**config.mk**
```make
export PLATFORM = ihp-sg13g2
export DESIGN_NAME = mem_decoder
export DESIGN_NICKNAME = d
export VERILOG_FILES = /design/src/rtl/mem_decoder.sv
export SDC_FILE = /design/constraint.sdc
export NUM_CORES = 1
export LEC_CHECK = 0
export ABC_AREA = 0
export BUFFER_PORTS_ARGS = -buffer_cell sg13g2_buf_2
export CAP_MARGIN = 20
export CORE_AREA = 18 18 81 84
export DETAILED_ROUTE_END_ITERATION = 10
export DIE_AREA = 0 0 99 102
export HOLD_SLACK_MARGIN = 0.08
export PLACE_DENSITY = 0.35
export SYNTH_ARGS = -nofsm -noshare
export SYNTH_HDL_FRONTEND = slang
export SYNTH_SLANG_ARGS = --single-unit
```
**constraint.sdc**
```tcl
create_clock -name clk -period 0.8 [get_ports clk]
set_input_delay 0.08 -clock clk [delete_from_list [all_inputs] [get_ports clk]]
set_output_delay 0.08 -clock clk [all_outputs]
set_load 0.1 [all_outputs]
```
**src/rtl/mem_decoder.sv**
```systemverilog
// Registered DTACK generator for the 68000 bus: per-region wait states for RAM/ROM,
// synchronized pass-through of the DUART's own DTACK, release on select negation.
module mem_decoder #(
    parameter int RAM_WAIT = 0,
    parameter int ROM_WAIT = 2,
    parameter int WAIT_W   = 4
) (
    input  logic clk,
    input  logic reset,
    input  logic ram_evn_cs,
    input  logic ram_odd_cs,
    input  logic rom_evn_cs,
    input  logic rom_odd_cs,
    input  logic duart_cs,
    input  logic duart_dtack,
    output logic dtack
);

    typedef enum logic [1:0] {
        IDLE   = 2'd0,
        COUNT  = 2'd1,
        DUART  = 2'd2,
        ASSERT = 2'd3
    } state_t;

    localparam logic [WAIT_W-1:0] RAM_N = WAIT_W'(RAM_WAIT);
    localparam logic [WAIT_W-1:0] ROM_N = WAIT_W'(ROM_WAIT);

    state_t            state_r;
    state_t            state_s;
    logic [WAIT_W-1:0] cnt_r;
    logic [WAIT_W-1:0] cnt_s;
    logic              sync1_r;
    logic              dsync_r;
    logic              dtack_r;
    logic              rom_sel_s;
    logic              ram_sel_s;
    logic              duart_sel_s;
    logic              any_sel_s;

    // Byte and word accesses are treated alike: either half of a pair selects the region.
    assign rom_sel_s   = ~rom_evn_cs | ~rom_odd_cs;
    assign ram_sel_s   = ~ram_evn_cs | ~ram_odd_cs;
    assign duart_sel_s = ~duart_cs;
    assign any_sel_s   = rom_sel_s | ram_sel_s | duart_sel_s;

    // Next-state and wait-counter logic; region is latched only when leaving IDLE.
    always_comb begin
        state_s = state_r;
        cnt_s   = cnt_r;
        case (state_r)
            IDLE: begin
                if (rom_sel_s) begin
                    state_s = COUNT;
                    cnt_s   = ROM_N;
                end else if (ram_sel_s) begin
                    state_s = COUNT;
                    cnt_s   = RAM_N;
                end else if (duart_sel_s) begin
                    state_s = DUART;
                end else begin
                    state_s = IDLE;
                end
            end
            COUNT: begin
                if (!any_sel_s) begin
                    state_s = IDLE;
                end else if (cnt_r == {WAIT_W{1'b0}}) begin
                    state_s = ASSERT;
                end else begin
                    cnt_s = cnt_r - WAIT_W'(1);
                end
            end
            DUART: begin
                if (!any_sel_s) begin
                    state_s = IDLE;
                end else if (!dsync_r) begin
                    state_s = ASSERT;
                end else begin
                    state_s = DUART;
                end
            end
            ASSERT: begin
                if (!any_sel_s) begin
                    state_s = IDLE;
                end else begin
                    state_s = ASSERT;
                end
            end
            default: begin
                state_s = IDLE;
                cnt_s   = {WAIT_W{1'b0}};
            end
        endcase
    end

    // State, counter and output register; dtack is derived from the next state so it
    // changes on the same edge as the transition into or out of ASSERT.
    always_ff @(posedge clk or negedge reset) begin
        if (!reset) begin
            state_r <= IDLE;
            cnt_r   <= {WAIT_W{1'b0}};
            dtack_r <= 1'b1;
        end else begin
            state_r <= state_s;
            cnt_r   <= cnt_s;
            dtack_r <= (state_s == ASSERT) ? 1'b0 : 1'b1;
        end
    end

    // Two-flop synchronizer for the DUART's asynchronous DTACK.
    always_ff @(posedge clk or negedge reset) begin
        if (!reset) begin
            sync1_r <= 1'b1;
            dsync_r <= 1'b1;
        end else begin
            sync1_r <= duart_dtack;
            dsync_r <= sync1_r;
        end
    end

    assign dtack = dtack_r;

endmodule

```
==> results of run 1 <==
-- path summary, 6_finish.rpt --
kind | slack (ns) | start | depth (start not counted) | end
setup / recovery | -0.008 | cnt_r[1]$_DFFE_PN0P_ | 4 | cnt_r[1]$_DFFE_PN0P_
hold / removal | 0.16 | reset | 1 | cnt_r[1]$_DFFE_PN0P_
setup reg to reg | -0.008 | cnt_r[1]$_DFFE_PN0P_ | 4 | cnt_r[1]$_DFFE_PN0P_
hold reg to reg | 0.20 | sync1_r$_DFF_PN1_ | 0 | dsync_r$_DFF_PN1_
max in group asynchronous | 0.50 | reset | 2 | cnt_r[2]$_DFFE_PN0P_
min in group clk | 0.20 | sync1_r$_DFF_PN1_ | 0 | dsync_r$_DFF_PN1_
-- where the power goes --
part           internal (W)  switching [W]
registers          0.000714      0.0000377
clock network     0.0000782      0.0000952
logic              0.000232       0.000198
-- synth_stat cells (all sizes together) --
master,instances,area (um2)
nor2b,2,21.77
a21oi,3,27.22
inv,5,27.22
o21ai,3,27.22
a21o,1,12.70
mux2,4,72.58
nor3,1,16.33
and2,1,10.89
nand2b,2,18.14
xor2,1,14.52
or2,1,9.072
and4,1,16.33
nand3,1,9.072
dfrbpq,9,440.9
nor4,3,54.43
nor2,4,29.03
-- cells in the final DEF, fill, tap and decap left out --
cell type and n:
o21ai_1 3, buf_1 18, nor2_1 4, a21o_1 1, nor3_2 1, and4_2 1, a21oi_1 3, nor4_1 1
inv_1 6, and2_2 1, nor2b_2 1, nand2b_1 1, buf_8 1, dfrbpq_2 3, dlygate4sd3_1 1, dfrbpq_1 6
nor2b_1 1, mux2_1 4, xor2_1 1, nor4_2 2, nand3_1 1, nand2b_2 1, buf_2 14, or2_1 1
-- timing repair --
action,in CTS,in global routing
resized for setup,4,3
endpoints found under the setup margin,4,6
hold endpoints to repair,1,0
hold buffers,1,0
setup buffers,2,1
pin swaps,3,2
-- cell type report --
class / instances / area, um2 / area share
flip-flops and latches: 9 / 446.3 / 0.3981
multi-input cells: 28 / 344.7 / 0.3074
repair buffers: 31 / 270.3 / 0.2411
clock buffers: 3 / 27.22 / 0.02427
inverters: 5 / 27.22 / 0.02427
clock inverters: 1 / 5.443 / 0.004854
-- kinds of logic after synthesis --
group	after synthesis
compound gates	7
xor+xnor	1
buf+inv	5
flops	9
mux	4
simple gates	16
-- routing by layer --
metal   share of wire  vias to the layer above
Metal3           0.45                        0
Metal2           0.55                      139
Metal1              -                      222
Metal5              0                        -
Metal4              0                        0
-- stage by stage --
step                      setup TNS [ns]  setup WS (ns)  utilization  cell area, um2
after detailed placement        -0.08180       -0.03088       0.2566            1029
after CTS                       -0.01277      -0.008851       0.2774            1112
after floorplan                        0     0.00007089            -           807.4
after global placement           -0.1027       -0.03821       0.2566            1029
final                          -0.008499      -0.008499       0.2796            1121
after global routing             -0.2592       -0.05835       0.2796            1121
-- flip-flops by register name, indices dropped and copies added (netlist names) --
register	count
cnt_r	4
sync1_r	1
dtack	1
state_r	2
dsync_r	1
-- critical path, delay by kind of cell (launching register included) --
kind            cells  cell delay (ns)
simple gates        2             0.22
flops               1             0.20
mux                 1             0.17
compound gates      1             0.10
==> impl_metrics.json, run 1 <==
{
  "outcome": "complete, but fails checks",
  "violations": "negative setup slack",
  "gp_congestion": 0.4495,
  "fill_cells": 282,
  "cp.arrival_ns": 0.86,
  "wl_metal3_um": 608,
  "portBuffers": 8,
  "slowest_delay_ns": 0.20,
  "worstSetupStartpointType": "flop",
  "syn_avg_cell_area_um2": 19.22,
  "use_metal4": 0,
  "hold_ws_ns": 0.1582,
  "cts_buffers": 3,
  "synth-compound-area-share": 0.08315,
  "period_share": 1.011,
  "muxShareOfSynthArea": 0.08989,
  "wl_metal2_um": 751,
  "cap_violations": 0,
  "grt_util_metal2": 0.04843,
  "synthSimpleGateAreaFrac": 0.2292,
  "core_mm2": 0.004010,
  "synthToLayoutAreaGrowth_pct": 38.88,
  "clock_sinks": 9,
  "drv_fanout": 0,
  "crit_fanout": 2,
  "htreeDepth": 1,
  "grt_setup_unrepaired": "true",
  "period_needed_ns": 0.8085,
  "antenna_found_initial": 0,
  "wl_metal4_um": 0,
  "vias": 361,
  "use_metal3": 0.03344,
  "antennaDiodeCount": 0,
  "required_ns": 0.85,
  "crit_slowest_cell": "dfrbpq_2",
  "min_path_type": "in2async",
  "io_pins": 9,
  "die_w_um": 99,
  "fin_skew_ns": 0.005896,
  "clk_latency_ns": 0.16,
  "grt_pass1_wl_um": 2232,
  "setup_violations": 1,
  "grt_usage": 0.02013,
  "wl_per_cell_um": 17.65,
  "cts-root-buf": "buf_2",
  "vias_per_cell": 4.688,
  "worst_slew_pin_slew_ns": 0.2125,
  "netlist_instances": 42,
  "hold_viol_final": 0,
  "yosysSeqAreaShare": 0.5461,
  "nets": 86,
  "yosys_register_bits": 9,
  "fin_cells": 77,
  "grt_pass1_vias": 413,
  "drtIter0Drc": 7,
  "hpwl_um": 1080,
  "drc": 0,
  "drive_above_1_share": 0.3247,
  "top_usage_layer": "Metal2",
  "critical_path.cell_chain": "nor4_2 > nor2_1 > o21ai_1 > mux2_1",
  "yosys_warnings": 1,
  "power_leakage_nw": 184.3,
  "syn_nets": 50,
  "num_rows": 17,
  "synth_cell_types": 18,
  "crit_path_end_kind": "flop",
  "initial_core_util": 0.2014,
  "relSlewSlack": 0.9153,
  "cts_tree": "built",
  "taps": 0,
  "dp.cells": 70,
  "grt_max_degree": 8,
  "powerDensity_mw_per_mm2": 1209,
  "die_area_mm2": 0.01010,
  "drtPass1Iterations": 4,
  "fmax_mhz": 1237,
  "clk_transition_reported_paths_ns": 0.06,
  "die_h_um": 102,
  "wl_um": 1359,
  "vdd_drop_max_mv": 5.136,
  "synth-xor-area-share": 0.01798,
  "setup_ws_ns": -0.008499,
  "overflow": 0,
  "synth_area_um2": 807.4,
  "drv_slew": 0,
  "synth_comb_area_leader": "simple AND/OR/NAND/NOR gates",
  "clock_path_buffers": 2,
  "postRouteAntennaNets": 0,
  "p_total_w": 0.001355,
  "crit_type": "reg2reg"
}
Power figures use the tool's default switching activity.
==> run 2: changes to the inputs <==
--- a/config.mk
+++ b/config.mk
@@ -12,7 +12,7 @@
 export DETAILED_ROUTE_END_ITERATION = 10
 export DIE_AREA = 0 0 99 102
 export HOLD_SLACK_MARGIN = 0.08
-export PLACE_DENSITY = 0.35
+export PLACE_DENSITY = 0.34
 export SYNTH_ARGS = -nofsm -noshare
 export SYNTH_HDL_FRONTEND = slang
 export SYNTH_SLANG_ARGS = --single-unit
==> constraint.sdc (replaced) <==
create_clock -name clk -period 0.9 [get_ports clk]
set_input_delay 0.18 -clock clk [delete_from_list [all_inputs] [get_ports clk]]
set_output_delay 0.18 -clock clk [all_outputs]
set_load 0.1 [all_outputs]
==> run 2 against run 1 <==
Net effect:
- the run now ends clean
- clock power fell by 10%
- largest power group unchanged
- final area fell by 11%
- sequential power fell by 13%
==> impl_metrics.json, run 2 (synthesized netlist as in run 1, its figures left out) <==
{
  "outcome": "finished, final reports clean",
  "relSlewSlack": 0.9152,
  "fmax_mhz": 1167,
  "power_leakage_nw": 187.1,
  "io_pins": 9,
  "overflow": 0,
  "worstSetupStartpointType": "flop",
  "vias_per_cell": 5.138,
  "num_rows": 17,
  "gp_congestion": 0.4355,
  "r2r_slack_ns": 0.04,
  "clk_transition_reported_paths_ns": 0.06,
  "powerDensity_mw_per_mm2": 1146,
  "crit_path_end_kind": "flop",
  "startpoint": "cnt_r[2]$_DFFE_PN0P_",
  "cts_buffers": 3,
  "r2r-start": "cnt_r[2]$_DFFE_PN0P_",
  "r2r_cells": 4,
  "cp.arrival_ns": 0.90,
  "fin_cells": 65,
  "nets": 74,
  "vias": 334,
  "grt_pass1_vias": 387,
  "hpwl_um": 1061,
  "reg_top3": "cnt_r (4), state_r (2)",
  "htreeDepth": 1,
  "worstHoldPathCells": 2,
  "dp.cells": 60,
  "crit_fanout": 3,
  "fin_skew_ns": 0.001931,
  "antennaDiodeCount": 0,
  "die_w_um": 99,
  "largest_reg_flops": 4,
  "setup_violations": 0,
  "setup_ws_ns": 0.04289,
  "hold_viol_final": 0,
  "initial_core_util": 0.2014,
  "preCtsSetupSlack_ns": -0.02531,
  "drive_above_1_share": 0.3385,
  "die_h_um": 102,
  "antenna_found_initial": 0,
  "cts_tree": "built",
  "hp-start": "duart_dtack",
  "layout_commonest_cell": "buf_2",
  "drv_fanout": 0,
  "clock_sinks": 9,
  "registers.top_by_ff_count": "cnt_r",
  "required_ns": 0.94,
  "whs_endpoint": "sync1_r$_DFF_PN1_",
  "period_needed_ns": 0.8571,
  "vdd_drop_max_mv": 4.864,
  "drv_slew": 0,
  "grt_usage": 0.02086,
  "synthToLayoutAreaGrowth_pct": 24.27,
  "die_area_mm2": 0.01010,
  "fill_cells": 295,
  "postRouteAntennaNets": 0,
  "clk_latency_ns": 0.16,
  "portBuffers": 8,
  "cap_violations": 0,
  "grt_max_degree": 8,
  "wl_per_cell_um": 20.23,
  "cts_hold_buf": 0,
  "grt_pass1_wl_um": 2224,
  "drtIter0Drc": 28,
  "placed_area_um2": 954.4,
  "drtPass1Iterations": 2,
  "core_mm2": 0.004010,
  "taps": 0,
  "cts-root-buf": "buf_2",
  "fin_area_mm2": 0.001003,
  "worst_slew_pin_slew_ns": 0.2126,
  "clock_path_buffers": 2,
  "period_share": 0.9523,
  "crit_type": "reg2reg",
  "most-common-layout-cells": "buf_2, buf_1, inv_1, dfrbpq_1, mux2_1",
  "min_path_type": "in2reg",
  "r2r-end": "cnt_r[1]$_DFFE_PN0P_",
  "drc": 0,
  "wl_um": 1315,
  "grt_setup_unrepaired": "false"
}
==> run 2: changes by cell type in the layout (fill, tap and decap cells not counted), sizes merged <==
| cell | delta |
|---|---|
| dlygate4sd3 | -1 |
| buf | -11 |
==> run 2: through the flow <==
stage               hold slack (ns)    util  total power [W]  setup TNS, ns
floorplan                    0.1836       -        0.0008901              0
global placement             0.1845  0.2380         0.001003       -0.06125
detailed placement           0.1869  0.2380        0.0009898       -0.02951
CTS                          0.1148  0.2462         0.001148              0
global route                 0.1165  0.2502         0.001207              0
finish                       0.1215  0.2502         0.001150              0
==> run 2: layer usage <==
metal   vias to the layer above  global-route usage  wire, um  share of wire
Metal1                      198                   -         -              -
Metal2                      136             0.05548       738           0.56
Metal3                        0             0.03047       577           0.44
Metal4                        0                   0         0              0
Metal5                        -                   0         0              0
==> run 2: cell type report <==
class	instances	area, um2	share of cell area
flip-flops and latches	9	446.3	0.4448
multi-input cells	28	342.9	0.3418
repair buffers	19	154.2	0.1537
clock buffers	3	27.22	0.02712
inverters	5	27.22	0.02712
clock inverters	1	5.443	0.005425
==> run 2: worst max path at each step <==
stage,end,cells after the start
floorplan,cnt_r[1]$_DFFE_PN0P_,4
global placement,cnt_r[1]$_DFFE_PN0P_,5
detailed placement,cnt_r[1]$_DFFE_PN0P_,5
CTS,cnt_r[1]$_DFFE_PN0P_,5
global route,cnt_r[1]$_DFFE_PN0P_,4
finish,cnt_r[1]$_DFFE_PN0P_,4
==> run 2: worst max-delay path: stages (launching register included) <==
cell,delay [ns]
dfrbpq_2,0.20
nor4_2,0.18
nor2_2,0.07
o21ai_1,0.11
mux2_1,0.19
==> run 2: power by group <==
| group | switching (W) | internal [W] |
|---|---|---|
| combinational | 0.000176 | 0.000160 |
| sequential | 0.0000274 | 0.000631 |
| clock | 0.0000867 | 0.0000696 |
| total | 0.000290 | 0.000860 |
==> run 2: what timing repair did <==
action                     in CTS  in global routing
setup buffers                   0                  1
resized for setup               0                  4
setup endpoints to repair       0                  1
==> run 3: changes to the inputs <==
--- a/config.mk
+++ b/config.mk
@@ -6,7 +6,7 @@
 export NUM_CORES = 1
 export LEC_CHECK = 0
 export ABC_AREA = 0
-export BUFFER_PORTS_ARGS = -buffer_cell sg13g2_buf_2
+export BUFFER_PORTS_ARGS = -buffer_cell sg13g2_buf_4
 export CAP_MARGIN = 20
 export CORE_AREA = 18 18 81 84
 export DETAILED_ROUTE_END_ITERATION = 10
==> run 3 against run 2 <==
Net effect:
- final area increased by 3.6%
- combinational power about the same
- clock power increased by 3%
- register-to-register slack improved by 0.04 ns
- sequential power about the same
- critical endpoint unchanged
- highest routed layer unchanged
- flip-flop and latch count unchanged
==> impl_metrics.json, run 3 (synthesized netlist as in run 1, its figures left out) <==
{
  "nets": 74,
  "registers.top_by_ff_count": "cnt_r",
  "period_share": 0.9111,
  "grt_max_degree": 7,
  "crit_type": "reg2reg",
  "wl_um": 1292,
  "fmax_mhz": 1219,
  "worstSetupStartpointType": "flop",
  "cts_tree": "built",
  "grt_pass1_vias": 378,
  "critPathTopFamily": "simple AND/OR/NAND/NOR gates",
  "setup_ws_ns": 0.07997,
  "drv_slew": 0,
  "postCtsSetupBuffers": 0,
  "die_w_um": 99,
  "antenna_found_initial": 0,
  "cp.depth": 4,
  "drive_above_1_share": 0.2923,
  "cts_buffers": 3,
  "io_pins": 9,
  "fin_area_mm2": 0.001040,
  "worst_slew_pin_slew_ns": 0.1648,
  "reg_top3": "cnt_r (4), state_r (2)",
  "synthToLayoutAreaGrowth_pct": 28.76,
  "critical_path.cell_chain": "nor4_2 > nor2_1 > o21ai_1 > mux2_1",
  "grt_pass1_wl_um": 2167,
  "slowest_delay_ns": 0.20,
  "grt_setup_unrepaired": "true",
  "power_leakage_nw": 189.0,
  "gp_congestion": 0.4355,
  "vias_per_cell": 5.277,
  "portBuffers": 8,
  "cp.arrival_ns": 0.87,
  "crit_buf_inv": 0,
  "cap_violations": 0,
  "most-common-layout-cells": "buf_1, dfrbpq_1, buf_4, inv_1",
  "crit_slowest_cell": "dfrbpq_1",
  "postRouteAntennaNets": 0,
  "hpwl_um": 1087,
  "overflow": 0,
  "core_mm2": 0.004010,
  "preCtsSetupSlack_ns": -0.04926,
  "wl_per_cell_um": 19.88,
  "setup_violations": 0,
  "largest_reg_flops": 4,
  "crit_path_end_kind": "flop",
  "htreeDepth": 1,
  "clk_transition_reported_paths_ns": 0.06,
  "period_needed_ns": 0.8200,
  "hold_viol_final": 0,
  "drtPass1Iterations": 3,
  "clk_latency_ns": 0.16,
  "vdd_drop_max_mv": 5.370,
  "crit_fanout": 2,
  "placed_area_mm2": 0.001005,
  "initial_core_util": 0.2014,
  "r2r_cells": 4,
  "drc": 0,
  "clock_path_buffers": 2,
  "num_rows": 17,
  "drtIter0Drc": 16,
  "post_cts_resized": 0,
  "powerDensity_mw_per_mm2": 1107,
  "p_total_w": 0.001151,
  "drv_fanout": 0,
  "fin_skew_ns": 0.001865,
  "die_area_mm2": 0.01010,
  "cts-root-buf": "buf_2",
  "vias": 343,
  "relSlewSlack": 0.9343,
  "layout_commonest_cell": "buf_1",
  "grt_usage": 0.02107,
  "cts_hold_buf": 0,
  "clock_sinks": 9,
  "outcome": "finished, final reports clean",
  "min_path_type": "in2reg",
  "die_h_um": 102,
  "taps": 0,
  "antennaDiodeCount": 0,
  "required_ns": 0.95,
  "worstHoldPathCells": 2
}
[run 3: cell types whose count changed in the layout (fill, tap and decap cells not counted)]
cell and change:
dfrbpq_2 -2, dfrbpq_1 +2, nor2_2 -1, buf_4 +8
nor2_1 +1, buf_2 -8
[run 3: metrics by stage]
| step | cells | util | hold WS [ns] | TNS [ns] |
|---|---|---|---|---|
| final | 65 | 0.2593 | 0.1312 | 0 |
| after global routing | 65 | 0.2593 | 0.1099 | -0.01185 |
| after CTS | 65 | 0.2588 | 0.1253 | 0 |
| after detailed placement | 61 | 0.2507 | 0.1859 | -0.07707 |
| after global placement | 61 | 0.2507 | 0.1860 | -0.07640 |
| after floorplan | 42 | - | 0.1836 | 0 |
[run 3: power breakdown]
group | switching [W] | internal [W] | total (W)
sequential | 0.0000271 | 0.000628 | 0.000655
clock | 0.0000897 | 0.0000696 | 0.000160
combinational | 0.000168 | 0.000169 | 0.000337
total | 0.000285 | 0.000866 | 0.00115
[run 3: cell type report]
type,instances,area (um2)
Timing Repair Buffer,19,197.8
Fill cell,284,2970
Clock inverter,1,5.443
Sequential cell,9,442.7
Inverter,5,27.22
Multi-Input combinational cell,28,339.3
Clock buffer,3,27.22
[run 3: worst paths after layout]
kind                                      startpoint                   end  slack (ns)
worst max-delay path            cnt_r[0]$_DFFE_PN0P_  cnt_r[1]$_DFFE_PN0P_        0.08
worst min-delay path                     duart_dtack     sync1_r$_DFF_PN1_        0.13
worst max register to register  cnt_r[0]$_DFFE_PN0P_  cnt_r[1]$_DFFE_PN0P_        0.08
worst min register to register     sync1_r$_DFF_PN1_     dsync_r$_DFF_PN1_        0.20
max in group asynchronous                      reset  state_r[0]$_DFF_PN0_        0.51
min in group asynchronous                      reset     sync1_r$_DFF_PN1_        0.22
[run 3: metal layers]
metal | track usage | vias up | wire length, um
Metal5 | 0 | - | 0
Metal4 | 0 | 0 | 0
Metal3 | 0.03790 | 0 | 638
Metal2 | 0.04701 | 143 | 654
Metal1 | - | 200 | -
